<file path="config.mk">
export PLATFORM = ihp-sg13g2
export DESIGN_NAME = decade_2421_display
export DESIGN_NICKNAME = d
export VERILOG_FILES = /design/src/rtl/decade_2421_display.sv
export SDC_FILE = /design/constraint.sdc
export NUM_CORES = 1
export LEC_CHECK = 0
export ABC_AREA = 1
export BUFFER_PORTS_ARGS = -buffer_cell sg13g2_buf_2
export CAP_MARGIN = 15
export CORE_ASPECT_RATIO = 0.7
export CORE_MARGIN = 25
export CORE_UTILIZATION = 45
export CTS_CLUSTER_DIAMETER = 50
export CTS_CLUSTER_SIZE = 5
export DETAILED_ROUTE_END_ITERATION = 10
export GPL_ROUTABILITY_DRIVEN = 0
export PLACE_DENSITY_LB_ADDON = 0.25
export SLEW_MARGIN = 10
export SYNTH_ARGS = -nofsm -noshare
export SYNTH_HDL_FRONTEND = slang
export SYNTH_SLANG_ARGS = --single-unit
</file>
<file path="constraint.sdc">
create_clock -name clk -period 1.3 [get_ports clk]
set_input_delay 0.13 -clock clk [delete_from_list [all_inputs] [get_ports clk]]
set_output_delay 0.13 -clock clk [all_outputs]
set_load 0.01 [all_outputs]
</file>
<file path="src/rtl/decade_2421_display.sv">
// decade_2421_display
// Samples a 2421-coded decade digit on each valid strobe and decodes it to BCD.
// Flags illegal codes and out-of-sequence steps, tallies decade rollovers as
// a 3-digit BCD count, and scans a 4-digit active-low seven-segment display.

module decade_2421_display #(
   parameter int SCAN_DIV = 4
) (
   input  logic        clk,
   input  logic        rst,
   input  logic [3:0]  code_in,
   input  logic        code_valid,
   output logic [3:0]  bcd_out,
   output logic [11:0] wrap_cnt,
   output logic        code_err,
   output logic        seq_err,
   output logic [6:0]  seg_n,
   output logic [3:0]  an_n
);

   localparam int CNT_W = (SCAN_DIV > 2) ? $clog2(SCAN_DIV) : 1;
   localparam logic [CNT_W-1:0] CNT_LAST = CNT_W'(SCAN_DIV - 1);
   localparam logic [6:0] SEG_E   = 7'b0000110;
   localparam logic [6:0] SEG_OFF = 7'b1111111;

   logic [3:0]       dec_val;
   logic             dec_legal;
   logic [3:0]       prev;
   logic             has_prev;
   logic [3:0]       succ_prev;
   logic [11:0]      wrap_next;
   logic [CNT_W-1:0] scan_cnt;
   logic [1:0]       scan_idx;
   logic [3:0]       digit_sel;
   logic             show_e;
   logic [6:0]       seg_next;
   logic [3:0]       an_next;

   // Active-low segment pattern (g..a) for a BCD digit; non-digits are blanked.
   function automatic logic [6:0] seg_pattern(input logic [3:0] d);
      case (d)
         4'd0:    seg_pattern = 7'b1000000;
         4'd1:    seg_pattern = 7'b1111001;
         4'd2:    seg_pattern = 7'b0100100;
         4'd3:    seg_pattern = 7'b0110000;
         4'd4:    seg_pattern = 7'b0011001;
         4'd5:    seg_pattern = 7'b0010010;
         4'd6:    seg_pattern = 7'b0000010;
         4'd7:    seg_pattern = 7'b1111000;
         4'd8:    seg_pattern = 7'b0000000;
         4'd9:    seg_pattern = 7'b0010000;
         default: seg_pattern = SEG_OFF;
      endcase
   endfunction

   // Decode the 2421 code; the six codes outside the table are illegal.
   always_comb begin
      dec_val   = 4'd0;
      dec_legal = 1'b1;
      case (code_in)
         4'b0000, 4'b0001, 4'b0010,
         4'b0011, 4'b0100: dec_val = code_in;
         4'b1011:          dec_val = 4'd5;
         4'b1100:          dec_val = 4'd6;
         4'b1101:          dec_val = 4'd7;
         4'b1110:          dec_val = 4'd8;
         4'b1111:          dec_val = 4'd9;
         default:          dec_legal = 1'b0;
      endcase
   end

   // Expected successor of the last legal digit, wrapping 9 back to 0.
   always_comb begin
      succ_prev = (prev == 4'd9) ? 4'd0 : prev + 4'd1;
   end

   // Three-digit BCD increment of the rollover tally; 999 wraps to 000.
   always_comb begin
      wrap_next = wrap_cnt;
      if (wrap_cnt[3:0] != 4'd9) begin
         wrap_next[3:0] = wrap_cnt[3:0] + 4'd1;
      end else begin
         wrap_next[3:0] = 4'd0;
         if (wrap_cnt[7:4] != 4'd9) begin
            wrap_next[7:4] = wrap_cnt[7:4] + 4'd1;
         end else begin
            wrap_next[7:4]  = 4'd0;
            wrap_next[11:8] = (wrap_cnt[11:8] == 4'd9) ? 4'd0 : wrap_cnt[11:8] + 4'd1;
         end
      end
   end

   // Sample path: legal codes update the digit, sequence check and tally;
   // illegal codes only raise the sticky code error.
   always_ff @(posedge clk) begin
      if (rst) begin
         bcd_out  <= 4'd0;
         wrap_cnt <= 12'h000;
         code_err <= 1'b0;
         seq_err  <= 1'b0;
         prev     <= 4'd0;
         has_prev <= 1'b0;
      end else if (code_valid) begin
         if (dec_legal) begin
            bcd_out  <= dec_val;
            prev     <= dec_val;
            has_prev <= 1'b1;
            if (has_prev && (dec_val != succ_prev)) begin
               seq_err <= 1'b1;
            end
            if (has_prev && (prev == 4'd9) && (dec_val == 4'd0)) begin
               wrap_cnt <= wrap_next;
            end
         end else begin
            code_err <= 1'b1;
         end
      end
   end

   // Scan timing: each digit stays selected for SCAN_DIV cycles.
   always_ff @(posedge clk) begin
      if (rst) begin
         scan_cnt <= '0;
         scan_idx <= 2'd0;
      end else if (scan_cnt == CNT_LAST) begin
         scan_cnt <= '0;
         scan_idx <= scan_idx + 2'd1;
      end else begin
         scan_cnt <= scan_cnt + 1'b1;
      end
   end

   // Pick the digit and anode for the slot currently being scanned.
   always_comb begin
      an_next   = 4'b1110;
      digit_sel = bcd_out;
      show_e    = 1'b0;
      case (scan_idx)
         2'd0: begin
            an_next   = 4'b1110;
            digit_sel = bcd_out;
            show_e    = code_err;
         end
         2'd1: begin
            an_next   = 4'b1101;
            digit_sel = wrap_cnt[3:0];
         end
         2'd2: begin
            an_next   = 4'b1011;
            digit_sel = wrap_cnt[7:4];
         end
         default: begin
            an_next   = 4'b0111;
            digit_sel = wrap_cnt[11:8];
         end
      endcase
      seg_next = show_e ? SEG_E : seg_pattern(digit_sel);
   end

   // Register the display drive so the pins are glitch-free.
   always_ff @(posedge clk) begin
      if (rst) begin
         an_n  <= 4'b1110;
         seg_n <= 7'b1000000;
      end else begin
         an_n  <= an_next;
         seg_n <= seg_next;
      end
   end

endmodule
</file>
==> metrics, run 1 <==
family with the most delay on the worst path=simple AND/OR/NAND/NOR gates; CORE AREA=7580 um2; H-Tree Depth=3; crit-path max FO=3; Setup WS pre-CTS=approximately 0.056 ns; Largest stage delay, worst path=around 0.2 ns; initial antenna violation count=0; First DRT Iteration DRCs=a little over 100; fraction of layout cells with a size suffix above 1=approximately a fifth; number of buffers and inverters on the critical path=2; headroom to the max-slew limit=89.2%; Worst Max-Slew Pin Slew=roughly 0.27 ns; CP cell instances=inv_4 -> nor2_2 -> nor2b_2 -> nand3_1 -> buf_1 -> nor3_1 -> and2_1 -> nor2_1 -> nor2_1; Layout Nets=354; via-per-instance ratio=about 5.2; Worst Path Required=1.41 ns; die width=156 um; Avg Inst Size Synth=roughly 14 um2; switching share of power=between 10% and 20%; total gr overflow=0; Sequential Power Share=between 60% and 70%; worst r2r src=prev[3]; number of buffers created by CTS=9; clock power share=around a quarter; NetSw=409 uW; max frequency=approximately 850 MHz; PnR worst setup slack=between 0.1 and 0.15 ns; Post-Syn Area=roughly 3600 um2; largest buffer count on any clock path=2; CTS hold repair buffers=0; outcome=finished clean; Commonest cells post-synth=nand2_1, nor2_1, dfrbpq_1, inv_1, a21oi_1; DRT antenna net count=0; row count=19; fin crit period=1.18 ns; Critical Path Start=prev[3]; CP Data Arrival Time=about 1.3 ns; FF/Latch Area=~1700 um2; Logic pwr share=10.0%; Hold Path Class=primary input to register; PwrDens=slightly above 500 nW/um2; GRT Total Usage=roughly 5.3%; Routed wire per std cell=about 20 um; gate count after technology mapping=about 260; CTS clk-pin slew, worst paths=around 0.040 ns; most common flop cell mapped by yosys=dfrbpq_1; CP max-delay cell=dfrbpq_2; vias in the first global route=about 1900; hold path cells=2; hold slack=approximately 0.1 ns; cell with the most instances after synthesis=nand2_1; reg2reg path depth=9; I/O pin count=36; Synth top area share=46.7%; min-delay src=rst; multi-input logic area=1670 um2; die area=between 15000 and 20000 um2; max-fanout violation count=0; Sink Count=34; final WL=6.99 mm; Peak VDD IR=between 9 and 10 mV; Seq cells post-synth=34; via count=about 1800; Synth area leaders=dfrbpq_1, nand2_1, nor2_1, a21oi_1, xnor2_1; root buf cell=buf_4; Pins Over Slew Limit=0; yosys warns=1; Final period util=90.6%; critical path's most frequent cell=nor2_1; height of the chip=between 100 and 150 um; First-pass DRT Iterations=4; Setup CP Type=register to register; largest net degree at the start of global routing=9; endpoints failing setup=0; leak pwr=220 nW; Setup crit end kind=register; P_int=between 1.5 and 2 mW; Startpoint Class=register; initial core utilization=47.0%; Ant. Diodes=0; first-pass GRT wire length=roughly 11 mm; worst clock skew=around 0.0058 ns; final hold violation count=0; # fillers=415; register area share after synthesis=46.7%; Buffers on Ports=35; Synth area leader=dfrbpq_1; CP Depth=9; half-perimeter wire length after placement=about 5.7 mm; count of different cell masters after synthesis=27; tap cells=0; worst-skew pair later-pin latency=about 0.23 ns; CTS tree=done; drt drc=0; P&R area growth vs syn=22.7%; max_cap viols=0
[cell families (layout without fill, tap and decap cells)]
family | count (synthesis) | count (layout) | share of synthesized area [%]
flip-flops | 34 | 34 | 46.7
AND/OR/NAND/NOR | 131 | 131 | 30.5
other | 1 | 34 | 0.203
buffers and inverters | 37 | 98 | 6.61
XOR/XNOR | 13 | 13 | 5.29
AO/OA/AOI/OAI | 41 | 41 | 10.7
[cell type report]
type	instances	area share, %
Clock inverter	6	0.746
Inverter	35	4.72
Multi-Input combinational cell	185	38.2
Tie cell	34	5.64
Sequential cell	34	38.2
Clock buffer	9	2.98
Timing Repair Buffer	48	9.53
[state kept, by name, indices dropped and copies added (netlist names)]
signal	flops
wrap_cnt	12
seg_n	7
has_prev	1
code_err	1
an_n	4
scan_cnt	2
seq_err	1
scan_idx	2
prev	4
[metrics by stage]
stage | std cells | setup TNS, ns | utilization [%] | cell area (um2) | power [mW]
5_1_grt | 351 | -0.00801 | 57.7 | 4380 | 2.33
4_1_cts | 350 | 0 | 57.3 | 4350 | 2.24
3_3_place_gp | 335 | 0 | 55.2 | 4180 | 1.70
3_5_place_dp | 335 | 0 | 55.2 | 4180 | 1.70
2_1_floorplan | 290 | 0 | - | 3810 | 1.62
6_report | 351 | 0 | 57.7 | 4380 | 2.22
[path summary, 6_finish.rpt]
check	endpoint	slack, ns
min reg2reg	scan_cnt[0]	0.27
max reg2reg	wrap_cnt[2]	0.12
max	wrap_cnt[2]	0.12
min	scan_cnt[0]	0.1
[power groups by stage]
stage	Sequential (mW)	Clock, mW	Combinational [mW]
3_5_place_dp	1.48	0	0.220
6_report	1.47	0.525	0.221
4_1_cts	1.47	0.548	0.221
2_1_floorplan	1.49	0	0.130
5_1_grt	1.47	0.602	0.256
3_3_place_gp	1.48	0	0.217
[layout by cell type (no fill, tap or decap), drive strengths merged]
cell / n
buf: 57
nand2: 53
inv: 41
nor2: 41
tiehi: 34
dfrbpq: 34
a21oi: 27
o21ai: 12
nand3: 12
xnor2: 12
nor3: 9
nand2b: 4
nand4: 4
nor2b: 4
nor4: 2
a22oi: 1
and2: 1
a21o: 1
nand3b: 1
xor2: 1
[per-layer routing]
| metal | part of all wire (%) | vias to the layer above | global-route usage, % | wire, um |
|---|---|---|---|---|
| Metal2 | 50 | 790 | 12.3 | 3510 |
| Metal1 | - | 1005 | - | - |
| Metal5 | 0.072 | - | 0 | 5 |
| Metal4 | 1.2 | 2 | 0 | 87 |
| Metal3 | 48 | 24 | 9.20 | 3390 |
[what timing repair did]
action / 4_1_cts / 5_1_grt
endpoints found under the hold margin: 0 / 0
setup buffers: 0 / 1
resized for setup: 0 / 9
setup endpoints to repair: 0 / 15
Note: power is estimated with default switching activity, not from simulation.
==> inputs of run 2 (changes only) <==
==> constraint.sdc (replaced) <==
create_clock -name clk -period 1.5 [get_ports clk]
set_input_delay 0.15 -clock clk [delete_from_list [all_inputs] [get_ports clk]]
set_output_delay 0.15 -clock clk [all_outputs]
set_load 0.01 [all_outputs]
==> metrics, run 2 (synthesis gave the netlist of run 1 again) <==
outcome=finished clean; CTS clk-pin slew, worst paths=about 0.04 ns; fin area=around 4300 um2; clock power share=approximately a quarter; height of the chip=124 um; vias in the first global route=between 1500 and 2000; RSZ-0062 raised after global routing=no; Final period util=between 80% and 90%; Buffers on Ports=35; Layout Nets=352; CP cell instances=inv_4 -> nor2_2 -> nor2b_2 -> nand3_1 -> buf_1 -> nor3_1 -> and2_1 -> nor2_1 -> nor2_1; NetSw=approximately 350 uW; max_cap viols=0; headroom to the max-slew limit=90.1%; Logic pwr share=around a tenth; P&R area growth vs syn=21.7%; max reg flops=12; number of buffers created by CTS=9; hold slack=just under 0.09 ns; Largest stage delay, worst path=~0.26 ns; grt Metal4 use=0%; biggest regs=wrap_cnt x12, seg_n x7; Ant. Diodes=0; Pins Over Slew Limit=0; initial antenna violation count=0; root buf cell=buf_4; gr busiest metal=Metal2; row count=19; Setup crit end kind=register; die width=156 um; GR Util Metal2=11.8%; DRT antenna net count=0; crit-path max FO=4; H-Tree Depth=3; drt drc=0; critical path's most frequent cell=nor2_1; Metal2 WL=roughly 3.5 mm; CP Data Arrival Time=roughly 1.4 ns; largest net degree at the start of global routing=9; number of buffers and inverters on the critical path=2; worst-skew pair later-pin latency=between 0.2 and 0.25 ns; Hold Path Class=primary input to register; first-pass GRT wire length=around 11 mm; First-pass DRT Iterations=4; multi-input logic area=between 1500 and 2000 um2; family with the most delay on the worst path=simple AND/OR/NAND/NOR gates; Startpoint Class=register; I/O pin count=36; First DRT Iteration DRCs=52; fin crit period=roughly 1.3 ns; Largest Register=wrap_cnt; post-route insts no fill=~350; tap cells=0; Metal3 Resource Use GR=9.25%; Power Total=between 1.5 and 2 mW; Routed wire per std cell=between 20 and 25 um; routed wl Metal3=approximately 3.5 mm; # fillers=~460; CTS hold repair buffers=0; PwrDens=441 nW/um2; DP Area=around 4200 um2; half-perimeter wire length after placement=about 5.7 mm; endpoints failing setup=0; CTS tree=done; leading cell type in the layout, fill and taps excluded=nand2_1; final hold violation count=0; total gr overflow=0; via count=between 1500 and 2000; Sink Count=34; GRT Total Usage=about 5.2%; die area=about 19000 um2; max-fanout violation count=0; P_int=between 1.5 and 2 mW; via-per-instance ratio=between 5 and 6; Sequential Power Share=about two thirds; most frequent cells in the layout=nand2_1, inv_1, nor2_1, buf_2; Metal4 wire len=approximately 38 um; CORE AREA=7580 um2; Worst Path Required=roughly 1.6 ns; Setup TNS Final=0 ns; max frequency=approximately 750 MHz; Setup CP Type=register to register; Peak VDD IR=a little over 4 mV; largest buffer count on any clock path=2; final WL=about 7 mm; switching share of power=between 15 and 20%; CP max-delay cell=dfrbpq_1; initial core utilization=47.0%; fraction of layout cells with a size suffix above 1=a little under a fifth; Worst Max-Slew Pin Slew=0.248 ns; FF/Latch Area=1670 um2; cell count after placement=approximately 330; leak pwr=214 nW; worst clock skew=between 0.007 and 0.008 ns
## run 2: cell type report
class	count	share of cell area, %
Clock buffer	9	3.01
Clock inverter	6	0.753
Inverter	35	4.77
Multi-Input combinational cell	185	38.2
Sequential cell	34	38.4
Tie cell	34	5.69
Timing Repair Buffer	46	9.20
## run 2: power groups by stage
stage	Clock [mW]	Combinational (mW)	Sequential (mW)
floorplan	0	0.112	1.30
global placement	0	0.184	1.29
detailed placement	0	0.187	1.29
CTS	0.470	0.188	1.27
global route	0.515	0.213	1.28
finish	0.451	0.186	1.27
## run 2: final timing paths
| check | from | endpoint | slack, ns | cells after the start |
|---|---|---|---|---|
| min | rst | seq_err | 0.09 | 2 |
| max reg2reg | prev[3] | wrap_cnt[2] | 0.17 | 9 |
| min reg2reg | seq_err | seq_err | 0.28 | 2 |
| max | prev[3] | wrap_cnt[2] | 0.17 | 9 |
## run 2: repair_timing
item / CTS / global route
endpoints found under the setup margin: 0 / 8
gates resized for setup: 0 / 1
setup buffers: 0 / 2
## run 2: worst register-to-register path: stages, from the launching register on
cell and delay [ns]:
dfrbpq_1 0.26, inv_4 0.06, nor2_2 0.06, nor2b_2 0.14, nand3_1 0.13, buf_1 0.11
nor3_1 0.19, and2_1 0.15, nor2_1 0.04, nor2_1 0.07
## run 2: routing by layer
layer	vias up	part of all wire [%]
Metal3	6	49
Metal2	777	50
Metal5	-	0
Metal4	0	0.54
Metal1	992	-
## run 2: per-stage QoR
step,worst slack [ns],util (%)
after floorplan,0.349,-
after global placement,0.144,54.9
after detailed placement,0.0900,54.9
after CTS,0.0655,57.0
after global routing,0.00489,57.2
final,0.168,57.2
==> inputs of run 3 (changes only) <==
--- a/config.mk
+++ b/config.mk
@@ -15,6 +15,7 @@
 export CTS_CLUSTER_SIZE = 5
 export DETAILED_ROUTE_END_ITERATION = 10
 export GPL_ROUTABILITY_DRIVEN = 0
+export MAX_ROUTING_LAYER = Metal4
 export PLACE_DENSITY_LB_ADDON = 0.25
 export SLEW_MARGIN = 10
 export SYNTH_ARGS = -nofsm -noshare
==> metrics, run 3 (synthesis gave the netlist of run 1 again) <==
outcome=finished clean; RSZ-0062 raised after global routing=no; grt Metal4 use=0%; Final period util=~89%; Metal2 WL=3.42 mm; first-pass GRT wire length=between 10 and 15 mm; CP cell instances=inv_4 -> nor2_2 -> nor2b_2 -> nand3_1 -> buf_1 -> nor3_1 -> and2_1 -> nor2_1 -> nor2_1; worst clock skew=~0.0085 ns; Sequential Power Share=roughly two thirds; CORE AREA=~7600 um2; CTS clk-pin slew, worst paths=0.04 ns; row count=19; Largest Register=wrap_cnt; # fillers=464; Metal3 Resource Use GR=a little under a tenth; CP Data Arrival Time=between 1 and 1.5 ns; P_int=roughly 1.6 mW; tap cells=0; fin util=57.2%; most frequent cells in the layout=nand2_1, inv_1, nor2_1, buf_2; total gr overflow=0; initial antenna violation count=0; GR Util Metal2=a little under an eighth; final WL=about 7 mm; biggest regs=wrap_cnt x12, seg_n x7; CTS tree=done; Largest stage delay, worst path=between 0.2 and 0.3 ns; First DRT Iteration DRCs=63; die width=between 150 and 200 um; P&R area growth vs syn=21.7%; multi-input logic area=1660 um2; I/O pin count=36; First-pass DRT Iterations=4; gr busiest metal=Metal2; Peak VDD IR=between 4 and 5 mV; switching share of power=18.3%; PwrDens=between 400 and 500 nW/um2; leading cell type in the layout, fill and taps excluded=nand2_1; DRT antenna net count=0; max_cap viols=0; Setup CP Type=register to register; Metal4 wire len=131 um; post-route insts no fill=approximately 350; Power Total=around 1.9 mW; DP Area=between 4000 and 5000 um2; NetSw=roughly 350 uW; root buf cell=buf_4; worst-skew pair later-pin latency=around 0.22 ns; largest buffer count on any clock path=2; Ant. Diodes=0; die area=~19000 um2; Logic pwr share=under 10%; largest net degree at the start of global routing=9; headroom to the max-slew limit=about 90%; routed wl Metal3=3.44 mm; number of buffers created by CTS=9; Worst Path Required=approximately 1.6 ns; crit-path max FO=4; vias in the first global route=1911; height of the chip=between 100 and 150 um; clock power share=about a quarter; max-fanout violation count=0; via count=between 1500 and 2000; CP max-delay cell=dfrbpq_1; Startpoint Class=register; leak pwr=roughly 210 nW; drt drc=0; max reg flops=12; FF/Latch Area=~1700 um2; Setup TNS Final=0 ns; Hold Path Class=primary input to register; H-Tree Depth=3; Layout Nets=352; Setup crit end kind=register; hold slack=between 0.08 and 0.09 ns; Sink Count=34; fraction of layout cells with a size suffix above 1=about a fifth; endpoints failing setup=0; via-per-instance ratio=just over 5; critical path's most frequent cell=nor2_1; Buffers on Ports=35; fin area=between 4000 and 5000 um2; Setup WS pre-CTS=about 0.09 ns; GRT Total Usage=under 10%; initial core utilization=a little under half; Routed wire per std cell=20.0 um; max frequency=749 MHz; Worst Max-Slew Pin Slew=approximately 0.25 ns; half-perimeter wire length after placement=5.72 mm; final hold violation count=0; fin crit period=roughly 1.3 ns; PnR worst setup slack=0.165 ns; cell count after placement=approximately 330; Pins Over Slew Limit=0; CTS hold repair buffers=0
==> run 3: critical path, delay by kind of cell (launching register included) <==
kind | cells | cell delay [ns]
buffers and inverters | 2 | 0.16
flip-flops | 1 | 0.26
AND/OR/NAND/NOR | 7 | 0.78
==> run 3: final timing paths <==
path | start | to | slack [ns] | depth (start not counted)
worst max-delay path | prev[3] | wrap_cnt[2] | 0.16 | 9
worst min register to register | seq_err | seq_err | 0.28 | 2
worst min-delay path | rst | seq_err | 0.09 | 2
worst max register to register | prev[3] | wrap_cnt[2] | 0.16 | 9
==> run 3: per-layer routing <==
| layer | vias to the layer above | part of all wire [%] |
|---|---|---|
| Metal2 | 773 | 49 |
| Metal3 | 20 | 49 |
| Metal4 | 0 | 1.9 |
| Metal5 | - | 0 |
| Metal1 | 992 | - |
==> run 3: area by class of cell <==
class | instances | area share, %
tie cells | 34 | 5.69
multi-input cells | 185 | 38.2
clock buffers | 9 | 3.01
flip-flops and latches | 34 | 38.4
clock inverters | 6 | 0.753
inverters | 35 | 4.77
repair buffers | 46 | 9.20
==> run 3: power by group through the flow <==
stage                     Clock [mW]  Combinational [mW]  Sequential, mW
final                          0.451               0.186            1.27
after global routing           0.515               0.213            1.28
after CTS                      0.470               0.188            1.27
after detailed placement           0               0.187            1.29
after global placement             0               0.184            1.29
after floorplan                    0               0.112            1.30
==> run 3: timing repair <==
| item | 4_1_cts | 5_1_grt |
|---|---|---|
| gates resized for setup | 0 | 1 |
| setup buffers | 0 | 2 |
| setup endpoints to repair | 0 | 8 |
